<file path="src/rtl/hazard_unit.sv">
// Pipeline hazard unit: tracks destination registers and result latency per
// stage, raises a load-use stall and selects operand forwarding paths.
module hazard_unit #(
  parameter int CNT_W = 32
) (
  input  logic             clk,
  input  logic             reset,
  input  logic [4:0]       rsD,
  input  logic [4:0]       rtD,
  input  logic             useRsD,
  input  logic             useRtD,
  input  logic             tUseRsD,
  input  logic [1:0]       tUseRtD,
  input  logic [4:0]       wAddrD,
  input  logic             regWriteD,
  input  logic [1:0]       tNewD,
  output logic             stall,
  output logic [1:0]       fwdRsD,
  output logic [1:0]       fwdRtD,
  output logic [1:0]       fwdRsE,
  output logic [1:0]       fwdRtE,
  output logic             fwdRtM,
  output logic [CNT_W-1:0] stallCnt
);

  logic [4:0]       addr_e_r, rs_e_r, rt_e_r;
  logic [1:0]       tnew_e_r;
  logic [4:0]       addr_m_r, rt_m_r;
  logic [1:0]       tnew_m_r;
  logic [4:0]       addr_w_r;
  logic [CNT_W-1:0] stall_cnt_r;
  logic [4:0]       waddr_d_s;
  logic [1:0]       tnew_m_next_s;
  logic             stall_rs_s, stall_rt_s;

  // A source stalls when a producer in E or M will not have its result in time.
  function automatic logic src_stall(input logic use_src, input logic [4:0] src,
                                     input logic [1:0] t_use,
                                     input logic [4:0] a_e, input logic [1:0] t_e,
                                     input logic [4:0] a_m, input logic [1:0] t_m);
    src_stall = use_src && (src != 5'd0) &&
                (((src == a_e) && (t_e > t_use)) || ((src == a_m) && (t_m > t_use)));
  endfunction

  // D-stage select: E result wins over M; only results already produced qualify.
  function automatic logic [1:0] sel_d(input logic [4:0] src,
                                       input logic [4:0] a_e, input logic [1:0] t_e,
                                       input logic [4:0] a_m, input logic [1:0] t_m);
    if (src == 5'd0) begin
      sel_d = 2'd0;
    end else if ((src == a_e) && (t_e == 2'd0)) begin
      sel_d = 2'd2;
    end else if ((src == a_m) && (t_m == 2'd0)) begin
      sel_d = 2'd1;
    end else begin
      sel_d = 2'd0;
    end
  endfunction

  // E-stage select: M result (if ready) wins over W.
  function automatic logic [1:0] sel_e(input logic [4:0] src,
                                       input logic [4:0] a_m, input logic [1:0] t_m,
                                       input logic [4:0] a_w);
    if (src == 5'd0) begin
      sel_e = 2'd0;
    end else if ((src == a_m) && (t_m == 2'd0)) begin
      sel_e = 2'd2;
    end else if (src == a_w) begin
      sel_e = 2'd1;
    end else begin
      sel_e = 2'd0;
    end
  endfunction

  // Resolve the D destination and the decremented latency entering M.
  always_comb begin
    waddr_d_s     = 5'd0;
    tnew_m_next_s = 2'd0;
    if (regWriteD) begin
      waddr_d_s = wAddrD;
    end else begin
      waddr_d_s = 5'd0;
    end
    if (tnew_e_r != 2'd0) begin
      tnew_m_next_s = tnew_e_r - 2'd1;
    end else begin
      tnew_m_next_s = 2'd0;
    end
  end

  // Stall and forwarding selects from current tracking state and D inputs.
  always_comb begin
    stall_rs_s = src_stall(useRsD, rsD, {1'b0, tUseRsD}, addr_e_r, tnew_e_r, addr_m_r, tnew_m_r);
    stall_rt_s = src_stall(useRtD, rtD, tUseRtD, addr_e_r, tnew_e_r, addr_m_r, tnew_m_r);
    stall      = stall_rs_s | stall_rt_s;
    fwdRsD     = sel_d(rsD, addr_e_r, tnew_e_r, addr_m_r, tnew_m_r);
    fwdRtD     = sel_d(rtD, addr_e_r, tnew_e_r, addr_m_r, tnew_m_r);
    fwdRsE     = sel_e(rs_e_r, addr_m_r, tnew_m_r, addr_w_r);
    fwdRtE     = sel_e(rt_e_r, addr_m_r, tnew_m_r, addr_w_r);
    if ((rt_m_r != 5'd0) && (rt_m_r == addr_w_r)) begin
      fwdRtM = 1'b1;
    end else begin
      fwdRtM = 1'b0;
    end
    stallCnt = stall_cnt_r;
  end

  // Stage tracking registers; a stall injects a bubble into E.
  always_ff @(posedge clk or posedge reset) begin
    if (reset) begin
      addr_e_r <= 5'd0;
      rs_e_r   <= 5'd0;
      rt_e_r   <= 5'd0;
      tnew_e_r <= 2'd0;
      addr_m_r <= 5'd0;
      rt_m_r   <= 5'd0;
      tnew_m_r <= 2'd0;
      addr_w_r <= 5'd0;
    end else begin
      if (stall) begin
        addr_e_r <= 5'd0;
        rs_e_r   <= 5'd0;
        rt_e_r   <= 5'd0;
        tnew_e_r <= 2'd0;
      end else begin
        addr_e_r <= waddr_d_s;
        rs_e_r   <= rsD;
        rt_e_r   <= rtD;
        tnew_e_r <= tNewD;
      end
      addr_m_r <= addr_e_r;
      rt_m_r   <= rt_e_r;
      tnew_m_r <= tnew_m_next_s;
      addr_w_r <= addr_m_r;
    end
  end

  // Stall-cycle statistics, wrapping naturally at the counter width.
  always_ff @(posedge clk or posedge reset) begin
    if (reset) begin
      stall_cnt_r <= '0;
    end else if (stall) begin
      stall_cnt_r <= stall_cnt_r + {{(CNT_W-1){1'b0}}, 1'b1};
    end else begin
      stall_cnt_r <= stall_cnt_r;
    end
  end

endmodule

</file>
<file path="config.mk">
export PLATFORM = ihp-sg13g2
export DESIGN_NAME = hazard_unit
export DESIGN_NICKNAME = d
export VERILOG_FILES = /design/src/rtl/hazard_unit.sv
export SDC_FILE = /design/constraint.sdc
export NUM_CORES = 1
export LEC_CHECK = 0
export BUFFER_PORTS_ARGS = -buffer_cell sg13g2_buf_2
export CAP_MARGIN = 10
export CORE_UTILIZATION = 55
export CTS_CLUSTER_DIAMETER = 80
export DETAILED_ROUTE_END_ITERATION = 10
export HOLD_SLACK_MARGIN = 0.1
export PLACE_DENSITY = 0.83
export SLEW_MARGIN = 15
export SYNTH_ARGS = -nofsm -noshare
export SYNTH_HDL_FRONTEND = slang
export SYNTH_SLANG_ARGS = --single-unit
export TNS_END_PERCENT = 1
</file>
<file path="constraint.sdc">
create_clock -name clk -period 1.65 [get_ports clk]
set_input_delay 0.165 -clock clk [delete_from_list [all_inputs] [get_ports clk]]
set_output_delay 0.165 -clock clk [all_outputs]
set_load 0.005 [all_outputs]
</file>
After elaboration in Yosys (flattened, before gate mapping)
Index checks and enable logic that the tools add are counted.
{"block": "word_totals", "reg_bits": 66, "input_bits": 25, "out_inout_bits": 42, "elab_cells": 71}
{"block": "op_classes", "addsub": 2, "order_cmp": 4, "n_eq_ne": 9, "n_mux": 19, "n_bitwise": 1, "n_reduce_logical": 27}
{"cell": "equality test 5 bit", "n": 9}
{"cell": "adder 32 x 1 -> 32 bit (second input constant)", "n": 1}
{"cell": "zero test 5 bit", "n": 4}
{"cell": "two-way mux 2 bit", "n": 10}
{"cell": "two-way mux 5 bit", "n": 4}
{"cell": "logical AND 1 bit", "n": 15}
{"cell": "nonzero test 5 bit", "n": 3}
{"cell": "two-way mux 1 bit", "n": 5}
{"cell": "greater-than comparator 2 x 1 -> 1 bit", "n": 2}
{"cell": "greater-than comparator 2 bit", "n": 2}
{"cell": "zero test 2 bit", "n": 2}
{"cell": "logical OR 1 bit", "n": 2}
{"cell": "nonzero test 2 bit", "n": 1}
{"cell": "subtractor 2 x 1 -> 2 bit (second input constant)", "n": 1}
{"cell": "bitwise OR 1 bit", "n": 1}

Logic depth before layout (Yosys ltp)
Gate-level depths: netlist of the first run.
{"block": "depth", "ltp_word": 6, "depth_mapped": 10, "mapped_depth_nobuf": 8}

Least setup slack after synthesis of the first run
No wires, ideal clock.
{"block": "synth_timing", "path_kind": "register -> register", "start": "reg addr_m_r[0]", "end": "reg stall_cnt_r[21], in the netlist stallCnt[21]", "setup_ns": 0.124, "arrival_ns": 1.157, "required_ns": 1.526, "setup_slack_ns": 0.369, "path_stages_with_launch": 11, "n_path_buf": 2, "period_less_slack_ns": 1.281, "cell_sequence": "dfrbpq_1 or2_1 a221oi_1 a22oi_1 or2_1 and2_1 buf_8 inv_4 buf_8 and4_1 xor2_1"}
{"block": "synth_via", "elab_chain_cells": 5, "elab_cells_between_ends": 9, "cone_classes": "2 x eq/ne; 1 x bitwise; 6 x reduce/logical"}
{"item": "start, declared", "line": "28", "text": "logic [4:0] addr_m_r, rt_m_r;"}
{"item": "start signal, assigned", "line": "131", "text": "addr_m_r <= addr_e_r;"}
{"item": "equality test 5 bit", "line": "42", "text": "(((src == a_e) && (t_e > t_use)) || ((src == a_m) && (t_m > t_use)));"}
{"item": "logical AND 1 bit", "line": "42"}
{"item": "logical OR 1 bit", "line": "42"}
{"item": "logical AND 1 bit", "line": "41", "text": "src_stall = use_src && (src != 5'd0) &&"}
{"item": "bitwise OR 1 bit *", "line": "95", "text": "stall = stall_rs_s | stall_rt_s;"}
{"item": "net stall", "line": "17", "text": "output logic stall,"}
{"item": "end signal, assigned", "line": "143", "text": "stall_cnt_r <= stall_cnt_r + {{(CNT_W-1){1'b0}}, 1'b1};"}
{"item": "end signal, assigned", "line": "145", "text": "stall_cnt_r <= stall_cnt_r;"}
{"item": "end, declared", "line": "31", "text": "logic [CNT_W-1:0] stall_cnt_r;"}
Mark *: on every way through the listed nets, which the timed path passes. The rest lies on a longest branch.
A chain may end at the register's enable or synchronous reset.

Worst setup path in the final report of the first run
{"block": "layout_timing", "start": "in rsD[3]", "end": "out stall"}
{"block": "layout_via", "elab_chain_cells": 5, "elab_cells_between_ends": 9, "cone_classes": "2 x eq/ne; 1 x bitwise; 6 x reduce/logical"}
{"item": "start, declared", "line": "8", "text": "input logic [4:0] rsD,"}
{"item": "equality test 5 bit", "line": "42"}
{"item": "logical AND 1 bit", "line": "42"}
{"item": "logical OR 1 bit", "line": "42"}
{"item": "logical AND 1 bit *", "line": "41"}
{"item": "bitwise OR 1 bit *", "line": "95"}
{"item": "end, declared", "line": "17"}
Mark *: on every way between the ends. The rest lies on a longest branch, timed or not.

==> results of run 1 <==
## flip-flops by register name (all words and copies together), names as in the netlist, 5 cells and up
| signal | count |
|---|---|
| stallCnt | 32 |
| rs_e_r | 5 |
| addr_m_r | 5 |
| addr_e_r | 5 |
| rt_m_r | 5 |
| addr_w_r | 5 |
| rt_e_r | 5 |
## power by group through the flow
stage	clock (W)	sequential, W	combinational, W
3_3_place_gp	0	0.00233	0.000210
3_5_place_dp	0	0.00233	0.000215
2_1_floorplan	0	0.00232	0.000130
4_1_cts	0.00122	0.00231	0.000242
5_1_grt	0.00129	0.00232	0.000269
6_report	0.00120	0.00231	0.000246
## worst max-delay path by stage
stage / endpoint / from / depth (start not counted) / slack, ns
5_1_grt: stall / addr_m_r[4] / 7 / 0.009
3_5_place_dp: rs_e_r[2] / rtD[4] / 9 / 0.09
6_report: stall / rsD[3] / 9 / 0.05
4_1_cts: stall / rsD[2] / 9 / 0.005
2_1_floorplan: addr_e_r[0] / reset / 1 / 0.12
3_3_place_gp: stallCnt[31] / rsD[4] / 9 / 0.13
## layout by cell type, fill, tap and decap left out
master	instances
buf_2	67
dfrbpq_1	66
xor2_1	39
xnor2_1	33
and2_1	28
nor3_1	24
buf_1	21
inv_1	20
dlygate4sd3_1	19
buf_8	17
nand3_1	16
nand2_1	13
and4_1	10
nor2_1	9
nand4_1	8
nor4_1	7
nand2b_1	6
a21oi_1	6
or2_1	5
a221oi_1	3
nor3_2	2
a22oi_1	2
nand3b_1	2
nor2b_1	2
and3_1	2
or4_1	1
o21ai_1	1
nor2b_2	1
and2_2	1
inv_4	1
or3_1	1
nand2_2	1
nor4_2	1
buf_4	1
## worst reg2reg max path, stage delays in order, from the launching register on
cell,delay [ns]
dfrbpq_1,0.28
nand2_1,0.14
a221oi_1,0.15
a22oi_1,0.08
or2_1,0.12
and2_2,0.14
buf_1,0.17
nor3_1,0.16
xor2_1,0.13
## metrics by stage
step	setup WS [ns]	total power (W)	cell area, sq um
2_1_floorplan	0.1228	0.002446	5933
3_3_place_gp	0.1331	0.002539	6584
3_5_place_dp	0.09247	0.002545	6584
4_1_cts	0.005365	0.003771	7363
5_1_grt	0.009468	0.003880	7383
6_report	0.05488	0.003757	7383
## layer usage
metal,share of wire [%],GRT usage (%),vias up
Metal3,38,10.50,75
Metal1,-,-,1352
Metal2,58,22.48,1193
Metal5,0,0,-
Metal4,3.9,0.2662,0
## logic make-up (layout without fill, tap and decap cells)
logic type,after synthesis,in the layout,synth area share [%]
compound gates,12,12,2.170
flops,66,66,54.50
xor+xnor,72,72,17.61
simple gates,140,140,22.87
buf+inv,15,146,2.844
## cell type report
class | count | area share (%)
clock inverters | 14 | 1.032
multi-input cells | 224 | 34.46
inverters | 7 | 0.5898
clock buffers | 17 | 5.308
flip-flops and latches | 66 | 43.79
repair buffers | 108 | 14.82
## repair_timing
| item | in CTS | in global routing |
|---|---|---|
| endpoints found under the setup margin | 0 | 10 |
| hold buffers | 19 | 0 |
| setup buffers | 0 | 1 |
| resized for setup | 0 | 3 |
| hold endpoints to repair | 18 | 0 |
==> results_dict.tcl, run 1 <==
set metrics [dict create \
    ant_nets 0 \
    synth_most_common_cell "dfrbpq_1" \
    numPlacedInstances 385 \
    place_congestion 0.4969 \
    die_x_um 138.9 \
    end_kind "primary output" \
    cts_made_buffers 17 \
    max_freq_mhz 626.9 \
    synth.largest_area_cell "dfrbpq_1" \
    syn_nets 330 \
    synth_flop_cell "dfrbpq_1" \
    syn_inst 305 \
    overflow 0 \
    yosys.area.top_type_share_pct 54.50 \
    cap_violations 0 \
    clockPowerShare_pct 32.0 \
    synth.distinct_cells 30 \
    cp_common_cell "buf_2" \
    drcViolationCount 0 \
    grt_pass1_vias 2539 \
    drive_gt1_share_pct 21.10 \
    postLayoutCoreUtil_pct 70.09 \
    critPathBufInv 4 \
    critPathMaxFanout 8 \
    r2r-end "stallCnt[19]" \
    initial_core_util_pct 56.33 \
    seqCellArea_sq_um 3233 \
    peakVddDrop_mv 3.711 \
    instances_no_fill 436 \
    insertion_delay_ns 0.33 \
    synth_common_cells "dfrbpq_1 (66), xor2_1 (39), xnor2_1 (33), and2_1 (29), nor3_1 (25)" \
    p_leak_nw 252.2 \
    row_count 27 \
    metal4_length_um 417 \
    grtUsageTotal_pct 7.914 \
    whs_ns 0.2344 \
    clock-sinks 66 \
    htree_levels 4 \
    min_from "addr_e_r[1]" \
    cts_tree "done" \
    syn_to_final_growth_pct 24.43 \
    min_period_ns 1.595 \
    io_buffer_count 66 \
    drt-wirelength-per-cell_um 24.81 \
    synth.ff_latch_count 66 \
    dr.pass1.iters 4 \
    diodes 0 \
    reg2reg_slack_ns 0.15 \
    finalCritPeriodShare_pct 96.67 \
    critical_path_arrival_ns 1.43 \
    path_cells "dlygate4sd3_1, buf_2, xor2_1, nor3_1, a22oi_1, or2_1, and2_2, inv_4, buf_2" \
    powerDensity_nw_per_um2 508.9 \
    fin_skew_ns 0.004065 \
    dr_wl_metal3_um 4108 \
    grt_pass1_wl_um 16960 \
    cp.required_ns 1.48 \
    dp_hpwl_um 7943 \
    drt-total-wl_um 10820 \
    hold_viol_final 0 \
    share_comb_of_total_power_pct 6.5 \
    multiInputGateArea_sq_um 2544 \
    core_sq_um 10530 \
    root_buffer "buf_4" \
    num_io_pins 67 \
    slew_headroom_pct 90.69 \
    hold_depth 0 \
    ys_warn_count 1 \
    status "finished with violations" \
    die_area_sq_um 19280 \
    crit_slowest_cell "dlygate4sd3_1" \
    slowest_delay_ns 0.37 \
    drv_slew 0 \
    die_h_um 138.9 \
    crit_family "buffers and inverters" \
    rsz0062_at_grt "false" \
    hold_end "addr_m_r[1]" \
    via_count 2620 \
    drv_fanout 1 \
    wl_metal2_um 6291 \
    fillers 463 \
    violations "fanout limit" \
    drtIter0Drc 199 \
    r2r-start "addr_m_r[0]" \
    pwr-share-seq_pct 61.5 \
    seq_area_frac_synth_pct 54.50 \
    switching_share_pct 16.48 \
    critical_path_class "input pin to primary output" \
    power.switching_w 0.0006191 \
    max_slew.worst_pin.slew_ns 0.2334 \
    antenna_found_initial 0 \
    routed_via_density 6.009 \
    crit_path_start_kind "input pin" \
    grt_max_degree 17 \
    setup_viol 0 \
    min_path_type "flop to flop" \
    fin_tns_setup_ns 0 \
    syn_area_sq_um 5933 \
    synth_area_per_cell_sq_um 19.45 \
    path_clk_slew_ns 0.03 \
    clockBufferDepth 2 \
    tap-cell-count 0 \
    internal-power_w 0.003138 \
    worstRegToRegCells 8 \
    fin_nets 449 \
    netlist_top_cells_area "dfrbpq_1 (54%), xor2_1 (9.5%), xnor2_1 (8.1%)" \
]
(Power assumes the default switching activity.)
==> run 2: changes to the inputs <==
- GPL_TIMING_DRIVEN: unset -> 0
- SETUP_SLACK_MARGIN: unset -> 0.5
==> results_dict.tcl, run 2 (synthesis results as in run 1) <==
set metrics [dict create \
    hold_viol_final 0 \
    drt-total-wl_um 12870 \
    min_period_ns 1.669 \
    root_buffer "buf_4" \
    antenna_found_initial 0 \
    htree_levels 4 \
    via_count 2793 \
    ant_nets 0 \
    path_clk_slew_ns 0.03 \
    grt_max_degree 17 \
    overflow 0 \
    grt_pass1_vias 2738 \
    rsz0062_at_grt "true" \
    p_leak_nw 233.7 \
    io_buffer_count 66 \
    powerDensity_nw_per_um2 482.8 \
    whs_ns 0.2069 \
    syn_to_final_growth_pct 33.70 \
    critPathMaxFanout 5 \
    diodes 0 \
    clock-sinks 66 \
    core_sq_um 10530 \
    final_cell_mix "buf_2 (66), dfrbpq_1 (51), xor2_1 (39)" \
    fin_tns_setup_ns -0.01874 \
    finalCritPeriodShare_pct 101.1 \
    dr.pass1.iters 4 \
    max_slew.worst_pin.slew_ns 0.2766 \
    insertion_delay_ns 0.33 \
    drv_slew 0 \
    drive_gt1_share_pct 33.26 \
    die_h_um 138.9 \
    fin_skew_ns 0.007695 \
    cp.required_ns 1.48 \
    place_congestion 0.4890 \
    num_io_pins 67 \
    grt_pass1_wl_um 18450 \
    row_count 27 \
    status "finished with violations" \
    place_area_sq_um 6643 \
    drcViolationCount 0 \
    grtUsageTotal_pct 8.540 \
    cts_made_buffers 17 \
    crit_path_start_kind "flop" \
    die_area_sq_um 19280 \
    drt-wirelength-per-cell_um 28.74 \
    end_kind "primary output" \
    die_x_um 138.9 \
    tap-cell-count 0 \
    routed_via_density 6.234 \
    violations "fanout limit, setup timing" \
    clockBufferDepth 2 \
    setup_viol 1 \
    max_freq_mhz 599.3 \
    fin_nets 461 \
    initial_core_util_pct 56.33 \
    design_area_sq_um 7933 \
    slew_headroom_pct 88.97 \
    worst_slack_ns -0.01874 \
    min_path_type "input pin to asynchronous set/reset pin" \
    cts_tree "done" \
    peakVddDrop_mv 10.26 \
    critical_path_class "flop to primary output" \
    critical_path_arrival_ns 1.50 \
    largest_reg_flops 32 \
    drtIter0Drc 258 \
    cap_violations 0 \
    final_common_cell "buf_2" \
    drv_fanout 1 \
    dp_hpwl_um 8329 \
]
[run 2: cell types whose count changed in the layout (fill, tap and decap cells not counted), sizes merged]
cell	delta
dlygate4sd3	-1
buf	+13
[run 2: power by group]
group	switching (W)	internal (W)
logic	0.000129	0.000162
clock network	0.000465	0.000755
registers	0.0000673	0.00225
total	0.000661	0.00317
[run 2: per-layer routing]
metal   GRT usage [%]  wire length, um  vias to the layer above
Metal5              0                4                        -
Metal4         0.7260              847                        4
Metal3          11.61             4732                      133
Metal2          23.45             7289                     1287
Metal1              -                -                     1369
[run 2: final timing paths]
check / to / cells past startpoint / slack [ns] / start
max: stall / 9 / -0.02 / addr_m_r[2]
min: stallCnt[22] / 3 / 0.21 / reset
max reg2reg: stallCnt[14] / 11 / 0 / addr_m_r[2]
min reg2reg: addr_m_r[0] / 0 / 0.24 / addr_e_r[0]
max in group asynchronous: stallCnt[7] / 5 / 0.87 / reset
min in group clk: addr_m_r[0] / 0 / 0.24 / addr_e_r[0]
[run 2: layout make-up]
cell class                 instances  area, sq um
sequential                        66         3260
multi-input combinational        224         2752
fill                             406         2600
timing repair buffer             112         1237
clock buffer                      17        391.9
buffer                             8        161.5
clock inverter                    14        76.20
inverter                           7        52.62
[run 2: stage by stage]
step	power [W]	setup slack, ns	util [%]	std cells
after floorplan	0.002442	0.3694	-	305
after global placement	0.002532	0.1329	62.03	371
after detailed placement	0.002549	-0.1899	63.07	386
after CTS	0.003801	0.1373	71.82	446
after global routing	0.003948	-0.09167	75.31	448
final	0.003830	-0.01874	75.31	448
[run 2: worst max-delay path, cell delays in order, from the launching register on]
cell and delay (ns):
dfrbpq_2 0.23, xnor2_1 0.16, nand3_1 0.16, nor3_2 0.16, a22oi_1 0.11, and2_2 0.13
buf_8 0.09, inv_8 0.03, buf_16 0.06, buf_8 0.06
[run 2: what timing repair did]
| item | CTS | global route |
|---|---|---|
| setup buffers | 11 | 2 |
| hold buffers | 18 | 0 |
| gates cloned | 0 | 0 |
| pin swaps | 6 | 54 |
| resized for setup | 19 | 51 |
| endpoints found under the setup margin | 59 | 59 |
| hold endpoints to repair | 17 | 0 |
==> run 3: changes to the inputs <==
- CORE_MARGIN: unset -> 20
- REMOVE_ABC_BUFFERS: unset -> 1
==> results_dict.tcl, run 3 (synthesis results as in run 1) <==
set metrics [dict create \
    via_count 2668 \
    peakVddDrop_mv 3.843 \
    seqCellArea_sq_um 3255 \
    finalCritPeriodShare_pct 96.44 \
    p_leak_nw 220.4 \
    drv_slew 0 \
    initial_core_util_pct 58.23 \
    critical_path_arrival_ns 1.43 \
    multiInputGateArea_sq_um 2645 \
    rsz0062_at_grt "true" \
    max_slew.worst_pin.slew_ns 0.2449 \
    wl_metal2_um 7086 \
    critPathBufInv 5 \
    path_cells "buf_1, xor2_1, nor3_2, a22oi_1, or2_1, and2_2, buf_8, inv_8, buf_16, buf_8" \
    dr_wl_metal3_um 4523 \
    max_freq_mhz 628.5 \
    critical_path_class "flop to primary output" \
    antenna_found_initial 0 \
    violations "fanout limit" \
    slew_headroom_pct 90.23 \
    cp_common_cell "buf_8" \
    place_congestion 0.5076 \
    grtUsageTotal_pct 7.918 \
    min_path_type "flop to flop" \
    grt_max_degree 17 \
    crit_slowest_cell "dfrbpq_2" \
    end_kind "primary output" \
    root_buffer "buf_4" \
    status "finished with violations" \
    slowest_delay_ns 0.20 \
    instances_no_fill 449 \
    path_clk_slew_ns 0.03 \
    fin_nets 462 \
    min_period_ns 1.591 \
    core_sq_um 10190 \
    drt-wirelength-per-cell_um 26.94 \
    die_h_um 143.9 \
    crit_path_start_kind "flop" \
    drt-total-wl_um 12100 \
    tap-cell-count 0 \
    drtIter0Drc 158 \
    ant_nets 0 \
    cts_made_buffers 17 \
    insertion_delay_ns 0.33 \
    num_io_pins 67 \
    row_count 26 \
    critPathMaxFanout 4 \
    crit_family "simple AND/OR/NAND/NOR gates" \
    dr.pass1.iters 4 \
    dp_hpwl_um 8322 \
    powerDensity_nw_per_um2 492.3 \
    fin_skew_ns 0.004544 \
    overflow 0 \
    final_cell_mix "buf_2 (70), dfrbpq_1 (54), xor2_1 (39)" \
    postLayoutCoreUtil_pct 75.57 \
    hold_viol_final 0 \
    cts_tree "done" \
    grt_pass1_vias 2648 \
    setup_viol 0 \
    clockBufferDepth 2 \
    syn_to_final_growth_pct 29.79 \
    cap_violations 0 \
    drcViolationCount 0 \
    largest_reg_flops 32 \
    htree_levels 4 \
    drv_fanout 1 \
    fillers 404 \
    die_area_sq_um 20700 \
    drive_gt1_share_pct 28.06 \
    routed_via_density 5.942 \
    io_buffer_count 66 \
    final_common_cell "buf_2" \
    cp.required_ns 1.48 \
    metal4_length_um 487 \
    numPlacedInstances 384 \
    diodes 0 \
    clock-sinks 66 \
    grt_pass1_wl_um 17840 \
    die_x_um 143.9 \
]
run 3: changes by cell type in the layout (fill, tap and decap cells not counted), moves of 3 or more:
cell      delta
nor3_1      +13
nor3_2      -13
buf_2        +4
buf_8        -4
dfrbpq_1     +3
dfrbpq_2     -3
run 3: cell type report:
class                           instances  area share (%)
Sequential cell                        66           42.27
Clock inverter                         14          0.9896
Inverter                                7          0.6833
Timing Repair Buffer                  121           16.61
Clock buffer                           17           5.090
Multi-Input combinational cell        224           34.35
run 3: report_power, final:
| group | total [W] | internal [W] | switching (W) |
|---|---|---|---|
| Combinational | 0.000279 | 0.000152 | 0.000127 |
| Clock | 0.00120 | 0.000754 | 0.000446 |
| Sequential | 0.00231 | 0.00225 | 0.0000624 |
| Total | 0.00379 | 0.00316 | 0.000635 |
run 3: timing repair:
action | in CTS | in global routing
hold buffers | 18 | 0
pin swaps | 7 | 18
endpoints found under the hold margin | 17 | 0
gates resized for setup | 24 | 24
setup buffers | 13 | 3
setup endpoints to repair | 58 | 59
run 3: path summary, 6_finish.rpt:
kind | from | end | slack (ns) | depth (start not counted)
worst max-delay path | addr_m_r[2] | stall | 0.06 | 10
worst min-delay path | addr_e_r[1] | addr_m_r[1] | 0.23 | 0
worst max register to register | addr_m_r[2] | stallCnt[19] | 0.06 | 11
worst min register to register | addr_e_r[1] | addr_m_r[1] | 0.23 | 0
max in group asynchronous | reset | stallCnt[24] | 0.72 | 6
min in group asynchronous | reset | stallCnt[7] | 0.34 | 4
run 3: metal layers:
metal / vias to the layer above / GRT usage [%] / part of all wire, %
Metal1: 1379 / - / -
Metal2: 1215 / 21.98 / 59
Metal3: 74 / 10.64 / 37
Metal4: 0 / 0.4793 / 4.0
Metal5: - / 0 / 0
run 3: stage by stage:
stage               hold slack [ns]  cell area (sq um)  TNS (ns)  power [W]  setup WS, ns
floorplan                    0.2184               5808         0   0.002439        0.1228
global placement             0.2263               6407    -21.86   0.002528       -0.2700
detailed placement           0.2333               6559    -2.707   0.002542       -0.2822
CTS                          0.2333               7550         0   0.003794        0.1342
global route                 0.2382               7700  -0.07355   0.003902      -0.03389
finish                       0.2318               7700         0   0.003791       0.05879
